==> src/rtl/uart_rx_ctrl.sv <==
// uart_rx_ctrl
//   Receive-side byte handler sitting between the UART receiver and the RX
//   FIFO. Good bytes are written to the FIFO one at a time, with a single
//   byte of holding while the FIFO is full. Bytes arriving while a byte is
//   already held are dropped and counted. Bytes with a framing error are
//   never written and only counted. An idle timer after the last good byte
//   produces a one-cycle frame_end pulse that marks the end of a burst.
//
// Ports
//   clk, rst_n         system clock, synchronous active-low reset
//   uart_rx_dv         one-cycle byte-valid pulse from the receiver
//   uart_rx_data       received byte
//   uart_rx_frame_err  byte had a bad stop bit (qualifies uart_rx_dv)
//   f_full             RX FIFO full
//   fifo_write_en      one-cycle FIFO write strobe
//   fifo_write_data    zero-extended byte, 0 when no write
//   clear_status       clears overflow / drop_count / err_count
//   overflow           sticky: a good byte was dropped
//   drop_count         dropped good bytes, saturating
//   err_count          framing-error bytes, saturating
//   frame_end          one-cycle end-of-burst pulse
module uart_rx_ctrl #(
    parameter int UART_FIFO_WIDTH = 8,
    parameter int UART_DATA_WIDTH = 8,
    parameter int CNT_WIDTH       = 8,
    parameter int IDLE_TIMEOUT    = 1024
) (
    input  logic                       clk,
    input  logic                       rst_n,
    input  logic                       uart_rx_dv,
    input  logic [UART_DATA_WIDTH-1:0] uart_rx_data,
    input  logic                       uart_rx_frame_err,
    input  logic                       f_full,
    output logic                       fifo_write_en,
    output logic [UART_FIFO_WIDTH-1:0] fifo_write_data,
    input  logic                       clear_status,
    output logic                       overflow,
    output logic [CNT_WIDTH-1:0]       drop_count,
    output logic [CNT_WIDTH-1:0]       err_count,
    output logic                       frame_end
);

    localparam int TW = (IDLE_TIMEOUT > 2) ? $clog2(IDLE_TIMEOUT) : 1;
    localparam logic [TW-1:0] T_MAX = TW'(IDLE_TIMEOUT - 1);

    typedef enum logic [1:0] {S_IDLE, S_WRITE, S_STALL} state_t;

    state_t                     state, state_nx;
    logic [UART_DATA_WIDTH-1:0] hold_q;
    logic                       accept, err_byte;
    logic                       load_out, out_from_hold, load_hold, drop;
    logic [UART_DATA_WIDTH-1:0] out_byte;
    logic [UART_FIFO_WIDTH-1:0] out_ext;
    logic                       tmr_armed;
    logic [TW-1:0]              tmr_cnt;
    logic                       fire;

    assign accept   = uart_rx_dv & ~uart_rx_frame_err;
    assign err_byte = uart_rx_dv &  uart_rx_frame_err;

    always_comb begin
        state_nx      = state;
        load_out      = 1'b0;
        out_from_hold = 1'b0;
        load_hold     = 1'b0;
        drop          = 1'b0;
        case (state)
            S_IDLE: begin
                if (accept) begin
                    if (f_full) begin
                        load_hold = 1'b1;
                        state_nx  = S_STALL;
                    end else begin
                        load_out = 1'b1;
                        state_nx = S_WRITE;
                    end
                end
            end
            S_WRITE: begin
                // f_full may not yet reflect the write going out this cycle,
                // so a new byte is parked and full is re-checked in STALL.
                if (accept) begin
                    load_hold = 1'b1;
                    state_nx  = S_STALL;
                end else begin
                    state_nx = S_IDLE;
                end
            end
            S_STALL: begin
                // The hold slot is occupied for this whole cycle, so a new
                // byte is lost even if the held one is released now.
                drop = accept;
                if (!f_full) begin
                    load_out      = 1'b1;
                    out_from_hold = 1'b1;
                    state_nx      = S_WRITE;
                end
            end
            default: state_nx = S_IDLE;
        endcase
    end

    always_comb begin
        out_byte = out_from_hold ? hold_q : uart_rx_data;
        out_ext  = '0;
        out_ext[UART_DATA_WIDTH-1:0] = out_byte;
    end

    // Timer only counts toward frame_end in IDLE; a stall keeps it parked
    // at T_MAX until the FSM drains back to IDLE.
    assign fire = tmr_armed && (tmr_cnt == T_MAX) && (state == S_IDLE);

    always_ff @(posedge clk) begin
        if (!rst_n) begin
            state           <= S_IDLE;
            hold_q          <= '0;
            fifo_write_en   <= 1'b0;
            fifo_write_data <= '0;
            overflow        <= 1'b0;
            drop_count      <= '0;
            err_count       <= '0;
            frame_end       <= 1'b0;
            tmr_armed       <= 1'b0;
            tmr_cnt         <= '0;
        end else begin
            state           <= state_nx;
            fifo_write_en   <= load_out;
            fifo_write_data <= load_out ? out_ext : '0;
            if (load_hold)
                hold_q <= uart_rx_data;

            // An event in the same cycle as clear_status wins: the counter
            // restarts at 1 rather than 0.
            if (drop) begin
                overflow   <= 1'b1;
                drop_count <= clear_status ? CNT_WIDTH'(1) :
                              (&drop_count) ? drop_count : drop_count + 1'b1;
            end else if (clear_status) begin
                overflow   <= 1'b0;
                drop_count <= '0;
            end

            if (err_byte)
                err_count <= clear_status ? CNT_WIDTH'(1) :
                             (&err_count) ? err_count : err_count + 1'b1;
            else if (clear_status)
                err_count <= '0;

            frame_end <= fire;
            if (accept) begin
                tmr_armed <= 1'b1;
                tmr_cnt   <= '0;
            end else if (fire) begin
                tmr_armed <= 1'b0;
            end else if (tmr_armed && tmr_cnt != T_MAX) begin
                tmr_cnt <= tmr_cnt + 1'b1;
            end
        end
    end

endmodule

==> config.mk <==
export PLATFORM = ihp-sg13g2
export DESIGN_NAME = uart_rx_ctrl
export DESIGN_NICKNAME = d
export VERILOG_FILES = /design/src/rtl/uart_rx_ctrl.sv
export SDC_FILE = /design/constraint.sdc
export NUM_CORES = 1
export LEC_CHECK = 0
export BUFFER_PORTS_ARGS = -buffer_cell sg13g2_buf_2
export CAP_MARGIN = 40
export CORE_AREA = 20 20 89 126
export DETAILED_ROUTE_END_ITERATION = 8
export DIE_AREA = 0 0 109 146
export PLACE_DENSITY_LB_ADDON = 0.2
export RECOVER_POWER = 25
export SYNTH_ARGS = -nofsm -noshare
export SYNTH_HDL_FRONTEND = slang
export SYNTH_SLANG_ARGS = --single-unit
export TNS_END_PERCENT = 5
==> constraint.sdc <==
create_clock -name clk -period 1.5 [get_ports clk]
set_input_delay 0.075 -clock clk [delete_from_list [all_inputs] [get_ports clk]]
set_output_delay 0.075 -clock clk [all_outputs]
set_load 0.05 [all_outputs]
==> results of run 1 <==
-- layout make-up --
cell class | instances | area share, %
inverters | 7 | 0.773
clock buffers | 9 | 2.65
repair buffers | 46 | 7.84
tie cells | 48 | 7.06
multi-input cells | 173 | 34.0
flip-flops and latches | 48 | 47.7
-- state kept, by name (all words and copies together), names as in the netlist --
signal / flops
fifo_write_en: 1
frame_end: 1
fifo_write_data: 8
err_count: 8
state: 2
tmr_armed: 1
tmr_cnt: 10
overflow: 1
drop_count: 8
hold_q: 8
-- cell families after synthesis --
| kind of cell | after synthesis | share of synthesized area, % |
|---|---|---|
| AND/OR/NAND/NOR | 123 | 27.6 |
| flip-flops | 48 | 57.4 |
| AO/OA/AOI/OAI | 40 | 9.03 |
| buffers and inverters | 10 | 1.51 |
| multiplexers | 8 | 3.54 |
| XOR/XNOR | 2 | 0.709 |
| other | 1 | 0.177 |
-- per-stage QoR --
stage	worst slack, ns	power (µW)	hold slack (ns)
2_1_floorplan	0.360	1850	0.133
3_3_place_gp	0.429	1890	0.225
3_5_place_dp	0.394	1890	0.224
4_1_cts	0.425	2370	0.00538
5_1_grt	0.346	2430	0.00177
6_report	0.418	2350	0.0182
-- synth_stat cells --
library cell,number,share of area [%]
nor3_1,18,4.0
nand2b_2,1,0.35
nand2_1,13,2.3
nor4_1,2,0.53
a21oi_1,28,6.2
tiehi,1,0.18
and3_1,4,1.2
xor2_1,2,0.71
buf_1,2,0.35
nor3_2,3,1.2
a221oi_1,1,0.35
nand3b_1,1,0.31
inv_1,7,0.93
nand4_1,12,3.2
nand2b_1,10,2.2
a22oi_1,1,0.26
nand2_2,1,0.27
nor2b_1,9,2.0
nand3_1,10,2.2
buf_2,1,0.22
o21ai_1,10,2.2
mux2_1,8,3.5
and4_1,2,0.71
nor2_1,24,4.3
and2_1,13,2.9
dfrbpq_1,48,57
-- where the power goes --
part	switching (µW)	internal, µW
Sequential	10.4	1750
Combinational	68.1	38.4
Clock	266	221
-- repair_timing --
item,CTS,global route
setup buffers,0,0
hold endpoints to repair,1,0
endpoints found under the setup margin,0,0
hold buffers,1,0
-- metal layers --
layer	global-route usage [%]	share of wire, %	up-vias	wire, µm
Metal1	-	-	1011	-
Metal2	18.5	59	772	4120
Metal3	8.73	38	40	2670
Metal4	0	2.8	0	194
Metal5	0	0	-	0
-- critical path, stage by stage, from the launching register on --
cell	delay, ns
dfrbpq_1	0.25
nand4_1	0.20
nor3_2	0.22
nand3_1	0.12
a221oi_1	0.15
-- path summary, 6_finish.rpt --
| check | from | endpoint | slack (ns) |
|---|---|---|---|
| min | uart_rx_data[2] | hold_q[2] | 0.02 |
| min reg2reg | tmr_cnt[5] | tmr_cnt[5] | 0.30 |
| max | drop_count[0] | drop_count[6] | 0.42 |
| max reg2reg | drop_count[0] | drop_count[6] | 0.42 |
==> flow_metrics.env, run 1 <==
export IMPL_worst_slew_pin_slew_ns=0.254
export IMPL_clkTransAtPathRegs_ns=0.05
export IMPL_p_leak_uw=0.145
export IMPL_synth_area_per_cell_um2=17.7
export IMPL_drv_fanout=0
export IMPL_ys_seq_area_share_pct=57.4
export IMPL_cts_repair_resized=0
export IMPL_slew_violations=0
export IMPL_synth_area_um2=4100
export IMPL_stdcell_count=331
export IMPL_skew_ns=0.00604
export IMPL_drive_above_1_share_pct=11.5
export IMPL_core_area_um2=7010
export IMPL_register_area_um2=2350
export IMPL_drtPass1Iterations=4
export IMPL_syn_inst=232
export IMPL_power_density_nw_per_um2=477
export IMPL_crit_required_ns=1.59
export IMPL_cts_buffers=9
export IMPL_die_w_um=109
export IMPL_wl_per_cell_um=21.1
export IMPL_dr_total_vias=1823
export IMPL_grt_ovfl_total=0
export IMPL_place_area_um2=4810
export IMPL_antenna_cells=0
export IMPL_peakVddDrop_uv=3920
export IMPL_syn2layout_area_growth_pct=20.4
export IMPL_finalCritPeriodShare_pct=72.1
export IMPL_multi_input_area_um2=1680
export IMPL_start_util_pct=58.5
export IMPL_totalWireLength_um=6980
export IMPL_viasPerCell=5.51
export IMPL_timing_slew_headroom_pct=89.9
export IMPL_final_cell_mix="48 x dfrbpq_1, 48 x tiehi, 28 x a21oi_1"
export IMPL_die_area_um2=15900
export IMPL_die_h_um=146
export IMPL_criticalPathCategory="reg -> reg"
export IMPL_htree_levels=3
export IMPL_grt_pass1_wl_um=11300
export IMPL_root_buffer="buf_4"
export IMPL_cts_sinks=48
export IMPL_drc=0
export IMPL_grt_total_usage_pct=6.47
export IMPL_placedCellCount=321
export IMPL_setup_viol=0
export IMPL_grt_start_max_net_pins=9
export IMPL_fin_crit_ns=1.08
export IMPL_fillers=360
export IMPL_ys_ff_latch=48
export IMPL_io_pins=41
export IMPL_drt_iter0_drc=137
export IMPL_outcome="completed"
export IMPL_cts_tree="built"
export IMPL_cts_buffer_depth=2
export IMPL_rsz0062_at_grt="no"
export IMPL_yosys_warnings=1
export IMPL_grt_pass1_vias=1800
export IMPL_cp_max_fo=7
export IMPL_r2r_cells=4
export IMPL_cap_violations=0
export IMPL_clk_latency_ns=0.23
export IMPL_nWellTaps=0
export IMPL_final_hold_viol_count=0
export IMPL_synth_distinct_cells=26
export IMPL_fmax_mhz=924
export IMPL_io_buffer_count=40
export IMPL_worstHoldPathType="in -> reg"
export IMPL_dp_hpwl_um=5340
export IMPL_final_area_um2=4930
export IMPL_fin_util_pct=70.4
export IMPL_holdPathStages=3
export IMPL_postRouteAntennaNets=0
export IMPL_cp_start_kind="register"
export IMPL_worstPathArrival_ns=1.17
export IMPL_layout_nets=347
export IMPL_fp_row_count=27
export IMPL_gp_congestion=0.519
export IMPL_tns_ns=0
export IMPL_antenna_found_initial=0
export IMPL_endpoint_kind="register"
No activity file was read; power rests on OpenSTA's default activity.
==> run 2: changes to the inputs <==
--- a/config.mk
+++ b/config.mk
@@ -7,9 +7,9 @@
 export LEC_CHECK = 0
 export BUFFER_PORTS_ARGS = -buffer_cell sg13g2_buf_2
 export CAP_MARGIN = 40
-export CORE_AREA = 20 20 89 126
+export CORE_AREA = 20 20 91 129
 export DETAILED_ROUTE_END_ITERATION = 8
-export DIE_AREA = 0 0 109 146
+export DIE_AREA = 0 0 111 149
 export PLACE_DENSITY_LB_ADDON = 0.2
 export RECOVER_POWER = 25
 export SYNTH_ARGS = -nofsm -noshare
==> constraint.sdc (replaced) <==
create_clock -name clk -period 1.1 [get_ports clk]
set_input_delay 0.055 -clock clk [delete_from_list [all_inputs] [get_ports clk]]
set_output_delay 0.055 -clock clk [all_outputs]
set_load 0.05 [all_outputs]
==> flow_metrics.env, run 2 (synthesis gave the netlist of run 1 again) <==
export IMPL_p_seq_share_pct=72.6
export IMPL_postRouteAntennaNets=0
export IMPL_skew_ns=0.00589
export IMPL_cp_start_kind="register"
export IMPL_grt_ovfl_total=0
export IMPL_layout_nets=363
export IMPL_core_area_um2=7470
export IMPL_total_power_uw=3310
export IMPL_grt_pass1_wl_um=11300
export IMPL_cap_violations=0
export IMPL_die_w_um=111
export IMPL_worstPathArrival_ns=1.12
export IMPL_cts_buffers=9
export IMPL_grt_total_usage_pct=6.30
export IMPL_start_util_pct=54.9
export IMPL_slew_violations=0
export IMPL_clkTransAtPathRegs_ns=0.05
export IMPL_grt_start_max_net_pins=9
export IMPL_timing_slew_headroom_pct=90.9
export IMPL_wl_metal3_um=2700
export IMPL_whs_ns=0.0464
export IMPL_die_area_um2=16500
export IMPL_fmax_mhz=994
export IMPL_io_pins=41
export IMPL_cp_max_fo=6
export IMPL_intPower_uw=2820
export IMPL_power_density_nw_per_um2=639
export IMPL_holdPathStages=3
export IMPL_endpoint_kind="register"
export IMPL_rsz0062_at_grt="no"
export IMPL_metal2Wirelength_um=4290
export IMPL_cts_sinks=48
export IMPL_wl_per_cell_um=20.0
export IMPL_antenna_cells=0
export IMPL_totalWireLength_um=7070
export IMPL_viasPerCell=5.28
export IMPL_criticalPathCategory="reg -> reg"
export IMPL_syn2layout_area_growth_pct=26.3
export IMPL_top_register="tmr_cnt"
export IMPL_cts_tree="built"
export IMPL_dr_total_vias=1865
export IMPL_swShare_pct=14.7
export IMPL_outcome="completed"
export IMPL_setup_viol=0
export IMPL_r2r_cells=5
export IMPL_final_hold_viol_count=0
export IMPL_tns_ns=0
export IMPL_die_h_um=149
export IMPL_drtPass1Iterations=4
export IMPL_worstHoldPathType="in -> reg"
export IMPL_p_clk_share_pct=22.3
export IMPL_grt_pass1_vias=1821
export IMPL_fin_crit_ns=1.01
export IMPL_finalCritPeriodShare_pct=91.4
export IMPL_crit_required_ns=1.22
export IMPL_drive_above_1_share_pct=11.9
export IMPL_gp_congestion=0.495
export IMPL_antenna_found_initial=0
export IMPL_clk_latency_ns=0.23
export IMPL_p_leak_uw=0.165
export IMPL_largest_reg_flops=10
export IMPL_htree_levels=3
export IMPL_route_metal4_wl_um=74
export IMPL_nWellTaps=0
export IMPL_dp_hpwl_um=5390
export IMPL_root_buffer="buf_4"
export IMPL_drv_fanout=0
export IMPL_peakVddDrop_uv=12500
export IMPL_drt_iter0_drc=129
export IMPL_final_cell_mix="48 x tiehi, 44 x dfrbpq_1, 33 x buf_1"
export IMPL_drc=0
export IMPL_fp_row_count=28
export IMPL_cts_buffer_depth=2
export IMPL_pwr_share_comb_pct=5.1
export IMPL_switchingPower_uw=487
export IMPL_final_common_cell="tiehi"
export IMPL_worst_slew_pin_slew_ns=0.229
export IMPL_io_buffer_count=40
[run 2: changes by cell type in the layout (fill, tap and decap cells not counted)]
| cell | before | now |
|---|---|---|
| buf_1 | 21 | 33 |
| dlygate4sd3_1 | 1 | 10 |
| dfrbpq_1 | 48 | 44 |
| dfrbpq_2 | 0 | 4 |
| buf_2 | 24 | 25 |
| nor3_1 | 18 | 19 |
| nor3_2 | 3 | 2 |
[run 2: layout make-up]
class | count | area [µm²]
flip-flops and latches | 48 | 2360
fillers | 368 | 2290
multi-input cells | 173 | 1670
repair buffers | 62 | 586
tie cells | 48 | 348
clock buffers | 15 | 174
inverters | 7 | 38.1
[run 2: path summary, 6_finish.rpt]
kind                start            to  slack [ns]
min          clear_status  err_count[0]        0.05
max reg2reg     tmr_armed    tmr_cnt[8]        0.09
min reg2reg    tmr_cnt[7]    tmr_cnt[7]        0.30
max             tmr_armed    tmr_cnt[8]        0.09
[run 2: what timing repair did]
action                                  CTS  global route
endpoints found under the setup margin    0             6
setup buffers                             0             2
hold endpoints to repair                  8             3
hold buffers                              7             3
gates resized for setup                   0             0
[run 2: power by group through the flow]
stage / sequential (µW) / clock, µW / combinational, µW
3_5_place_dp: 2430 / 0 / 145
3_3_place_gp: 2430 / 0 / 143
5_1_grt: 2400 / 822 / 185
4_1_cts: 2400 / 765 / 161
2_1_floorplan: 2450 / 0 / 77.5
6_report: 2400 / 739 / 168
[run 2: layer usage]
layer / GRT usage (%) / part of all wire [%] / vias up
Metal1: - / - / 1044
Metal2: 18.6 / 61 / 799
Metal3: 8.08 / 38 / 22
Metal4: 0 / 1.0 / 0
Metal5: 0 / 0 / -
[run 2: per-stage QoR]
step,std cells,util (%),setup WS (ns),cell area (µm²)
2_1_floorplan,279,-,0.0746,4450
3_3_place_gp,326,65.0,0.113,4860
3_5_place_dp,326,65.0,0.0555,4860
4_1_cts,348,68.9,0.0423,5150
5_1_grt,353,69.3,0.0406,5170
6_report,353,69.3,0.0941,5170
[run 2: worst max-delay path, stage by stage (launching register included)]
cell and delay, ns:
dfrbpq_1 0.24, nand4_1 0.13, buf_2 0.12, nor3_1 0.20
and3_1 0.17, nor3_1 0.03
==> run 3: changes to the inputs <==
--- a/config.mk
+++ b/config.mk
@@ -7,9 +7,9 @@
 export LEC_CHECK = 0
 export BUFFER_PORTS_ARGS = -buffer_cell sg13g2_buf_2
 export CAP_MARGIN = 40
-export CORE_AREA = 20 20 91 129
+export CORE_AREA = 20 20 95 135
 export DETAILED_ROUTE_END_ITERATION = 8
-export DIE_AREA = 0 0 111 149
+export DIE_AREA = 0 0 115 155
 export PLACE_DENSITY_LB_ADDON = 0.2
 export RECOVER_POWER = 25
 export SYNTH_ARGS = -nofsm -noshare
==> constraint.sdc (replaced) <==
create_clock -name clk -period 0.9 [get_ports clk]
set_input_delay 0.045 -clock clk [delete_from_list [all_inputs] [get_ports clk]]
set_output_delay 0.045 -clock clk [all_outputs]
set_load 0.05 [all_outputs]
==> flow_metrics.env, run 3 (synthesis gave the netlist of run 1 again) <==
export IMPL_timing_critical_path_to="drop_count[7]"
export IMPL_cp_cell_sequence="nand4_1 > buf_1 > nor4_1 > a21oi_1 > nor2_1"
export IMPL_clkTransAtPathRegs_ns=0.05
export IMPL_timing_rr_start="drop_count[0]"
export IMPL_final_common_cell="buf_1"
export IMPL_gp_congestion=0.491
export IMPL_drc=0
export IMPL_drt_iter0_drc=58
export IMPL_grt_pass1_vias=1952
export IMPL_switchingPower_uw=589
export IMPL_worstPathArrival_ns=1.02
export IMPL_fin_util_pct=67.8
export IMPL_finalCritPeriodShare_pct=100
export IMPL_p_clk_share_pct=22.4
export IMPL_slew_violations=0
export IMPL_cts_buffers=9
export IMPL_postRouteAntennaNets=0
export IMPL_cp_start_kind="register"
export IMPL_syn2layout_area_growth_pct=35.0
export IMPL_die_area_um2=17800
export IMPL_cp_startpoint="drop_count[0]"
export IMPL_swShare_pct=14.5
export IMPL_drive_above_1_share_pct=17.9
export IMPL_dr_total_vias=1965
export IMPL_holdPathStages=3
export IMPL_viasPerCell=5.04
export IMPL_intPower_uw=3470
export IMPL_tns_ns=-0.00818
export IMPL_clk_latency_ns=0.23
export IMPL_p_leak_uw=0.182
export IMPL_stdcell_count=390
export IMPL_antenna_cells=0
export IMPL_cts_sinks=48
export IMPL_route_metal4_wl_um=92
export IMPL_worst_slew_pin_slew_ns=0.235
export IMPL_die_h_um=155
export IMPL_grt_total_usage_pct=5.91
export IMPL_rsz0062_at_grt="yes"
export IMPL_setup_viol=3
export IMPL_cap_violations=0
export IMPL_place_area_um2=5170
export IMPL_antenna_found_initial=0
export IMPL_io_pins=41
export IMPL_root_buffer="buf_4"
export IMPL_worstHoldPathType="in -> reg"
export IMPL_fmax_mhz=1110
export IMPL_core_area_um2=8160
export IMPL_post_cts_setup_buffers=0
export IMPL_criticalPathCategory="reg -> reg"
export IMPL_skew_ns=0.00841
export IMPL_grt_start_max_net_pins=9
export IMPL_metal2Wirelength_um=4490
export IMPL_power_density_nw_per_um2=734
export IMPL_final_cell_mix="56 x buf_1, 48 x tiehi, 43 x dfrbpq_1"
export IMPL_placedCellCount=365
export IMPL_drtPass1Iterations=4
export IMPL_fp_row_count=29
export IMPL_peakVddDrop_uv=12300
export IMPL_nWellTaps=0
export IMPL_crit_required_ns=1.02
export IMPL_timing_slew_headroom_pct=90.6
export IMPL_total_power_uw=4060
export IMPL_crit_path_max_incr_delay_ns=0.19
export IMPL_outcome="finished, violations left"
export IMPL_cts_buffer_depth=2
export IMPL_die_w_um=115
export IMPL_top_register="tmr_cnt"
export IMPL_r2r_cells=5
export IMPL_wl_per_cell_um=18.7
export IMPL_pwr_share_comb_pct=5.5
export IMPL_setup_slack_ns=-0.00335
export IMPL_wl_metal3_um=2690
export IMPL_grt_pass1_wl_um=11500
export IMPL_cts_tree="built"
export IMPL_dp_hpwl_um=5880
export IMPL_fin_crit_ns=0.903
export IMPL_final_hold_viol_count=0
export IMPL_rr_endpoint="drop_count[7]"
export IMPL_largest_reg_flops=10
export IMPL_io_buffer_count=40
export IMPL_totalWireLength_um=7270
export IMPL_cp_max_fo=2
export IMPL_p_seq_share_pct=72.2
export IMPL_grt_ovfl_total=0
export IMPL_layout_nets=399
export IMPL_start_util_pct=50.2
export IMPL_r2r_slack_ns=-0.003
export IMPL_final_area_um2=5530
export IMPL_endpoint_kind="register"
export IMPL_drv_fanout=0
export IMPL_slowest_stage="dfrbpq_2"
export IMPL_violations="negative setup slack"
export IMPL_htree_levels=3
[run 3: cell count changes in the layout (fill, tap and decap cells not counted), moves of 4 or more]
cell	before	now
buf_1	33	56
nor3_2	2	6
buf_2	25	38
nor2_2	0	5
nor2_1	24	19
nor3_1	19	15
[run 3: cell type report]
class / instances / area [µm²]
repair buffers: 98 / 876
multi-input cells: 173 / 1730
inverters: 7 / 38.1
flip-flops and latches: 48 / 2360
fillers: 444 / 2620
tie cells: 48 / 348
clock buffers: 16 / 181
[run 3: per-layer routing]
layer	vias up	GRT usage (%)	part of all wire (%)
Metal5	-	0	0
Metal4	0	0	1.3
Metal1	1120	-	-
Metal2	823	16.6	62
Metal3	22	7.95	37
[run 3: timing repair]
action	in CTS	in global routing
cloned	0	0
endpoints found under the setup margin	4	38
pin swaps	1	8
gates resized for setup	3	13
hold buffers	9	0
endpoints found under the hold margin	9	0
[run 3: through the flow]
stage	setup slack (ns)	hold WS, ns
finish	-0.00335	0.0228
floorplan	-0.125	0.103
CTS	0.00459	0.00237
global placement	0.00617	0.213
detailed placement	-0.00302	0.200
global route	-0.0996	0.00949
[run 3: worst min path at each step]
stage	from	endpoint	slack [ns]
after floorplan	f_full	fifo_write_en	0.10
after detailed placement	f_full	fifo_write_en	0.20
after global placement	f_full	fifo_write_en	0.21
final	rst_n	tmr_armed	0.02
after global routing	rst_n	tmr_armed	0.009
after CTS	rst_n	tmr_armed	0.002
[run 3: worst max-delay path: cells and delay by family, from the launching register on]
kind / cells / cell delay (ns)
and+or+nand+nor: 3 / 0.37
buffers and inverters: 1 / 0.13
AOI/OAI and AO/OA: 1 / 0.09
DFF: 1 / 0.19
[run 3: power groups by stage]
stage	Sequential [µW]	Clock [µW]	Combinational [µW]
after floorplan	2990	0	94.7
after global placement	2970	0	192
after detailed placement	2970	0	195
after CTS	2930	948	219
after global routing	2920	1030	244
final	2930	908	222
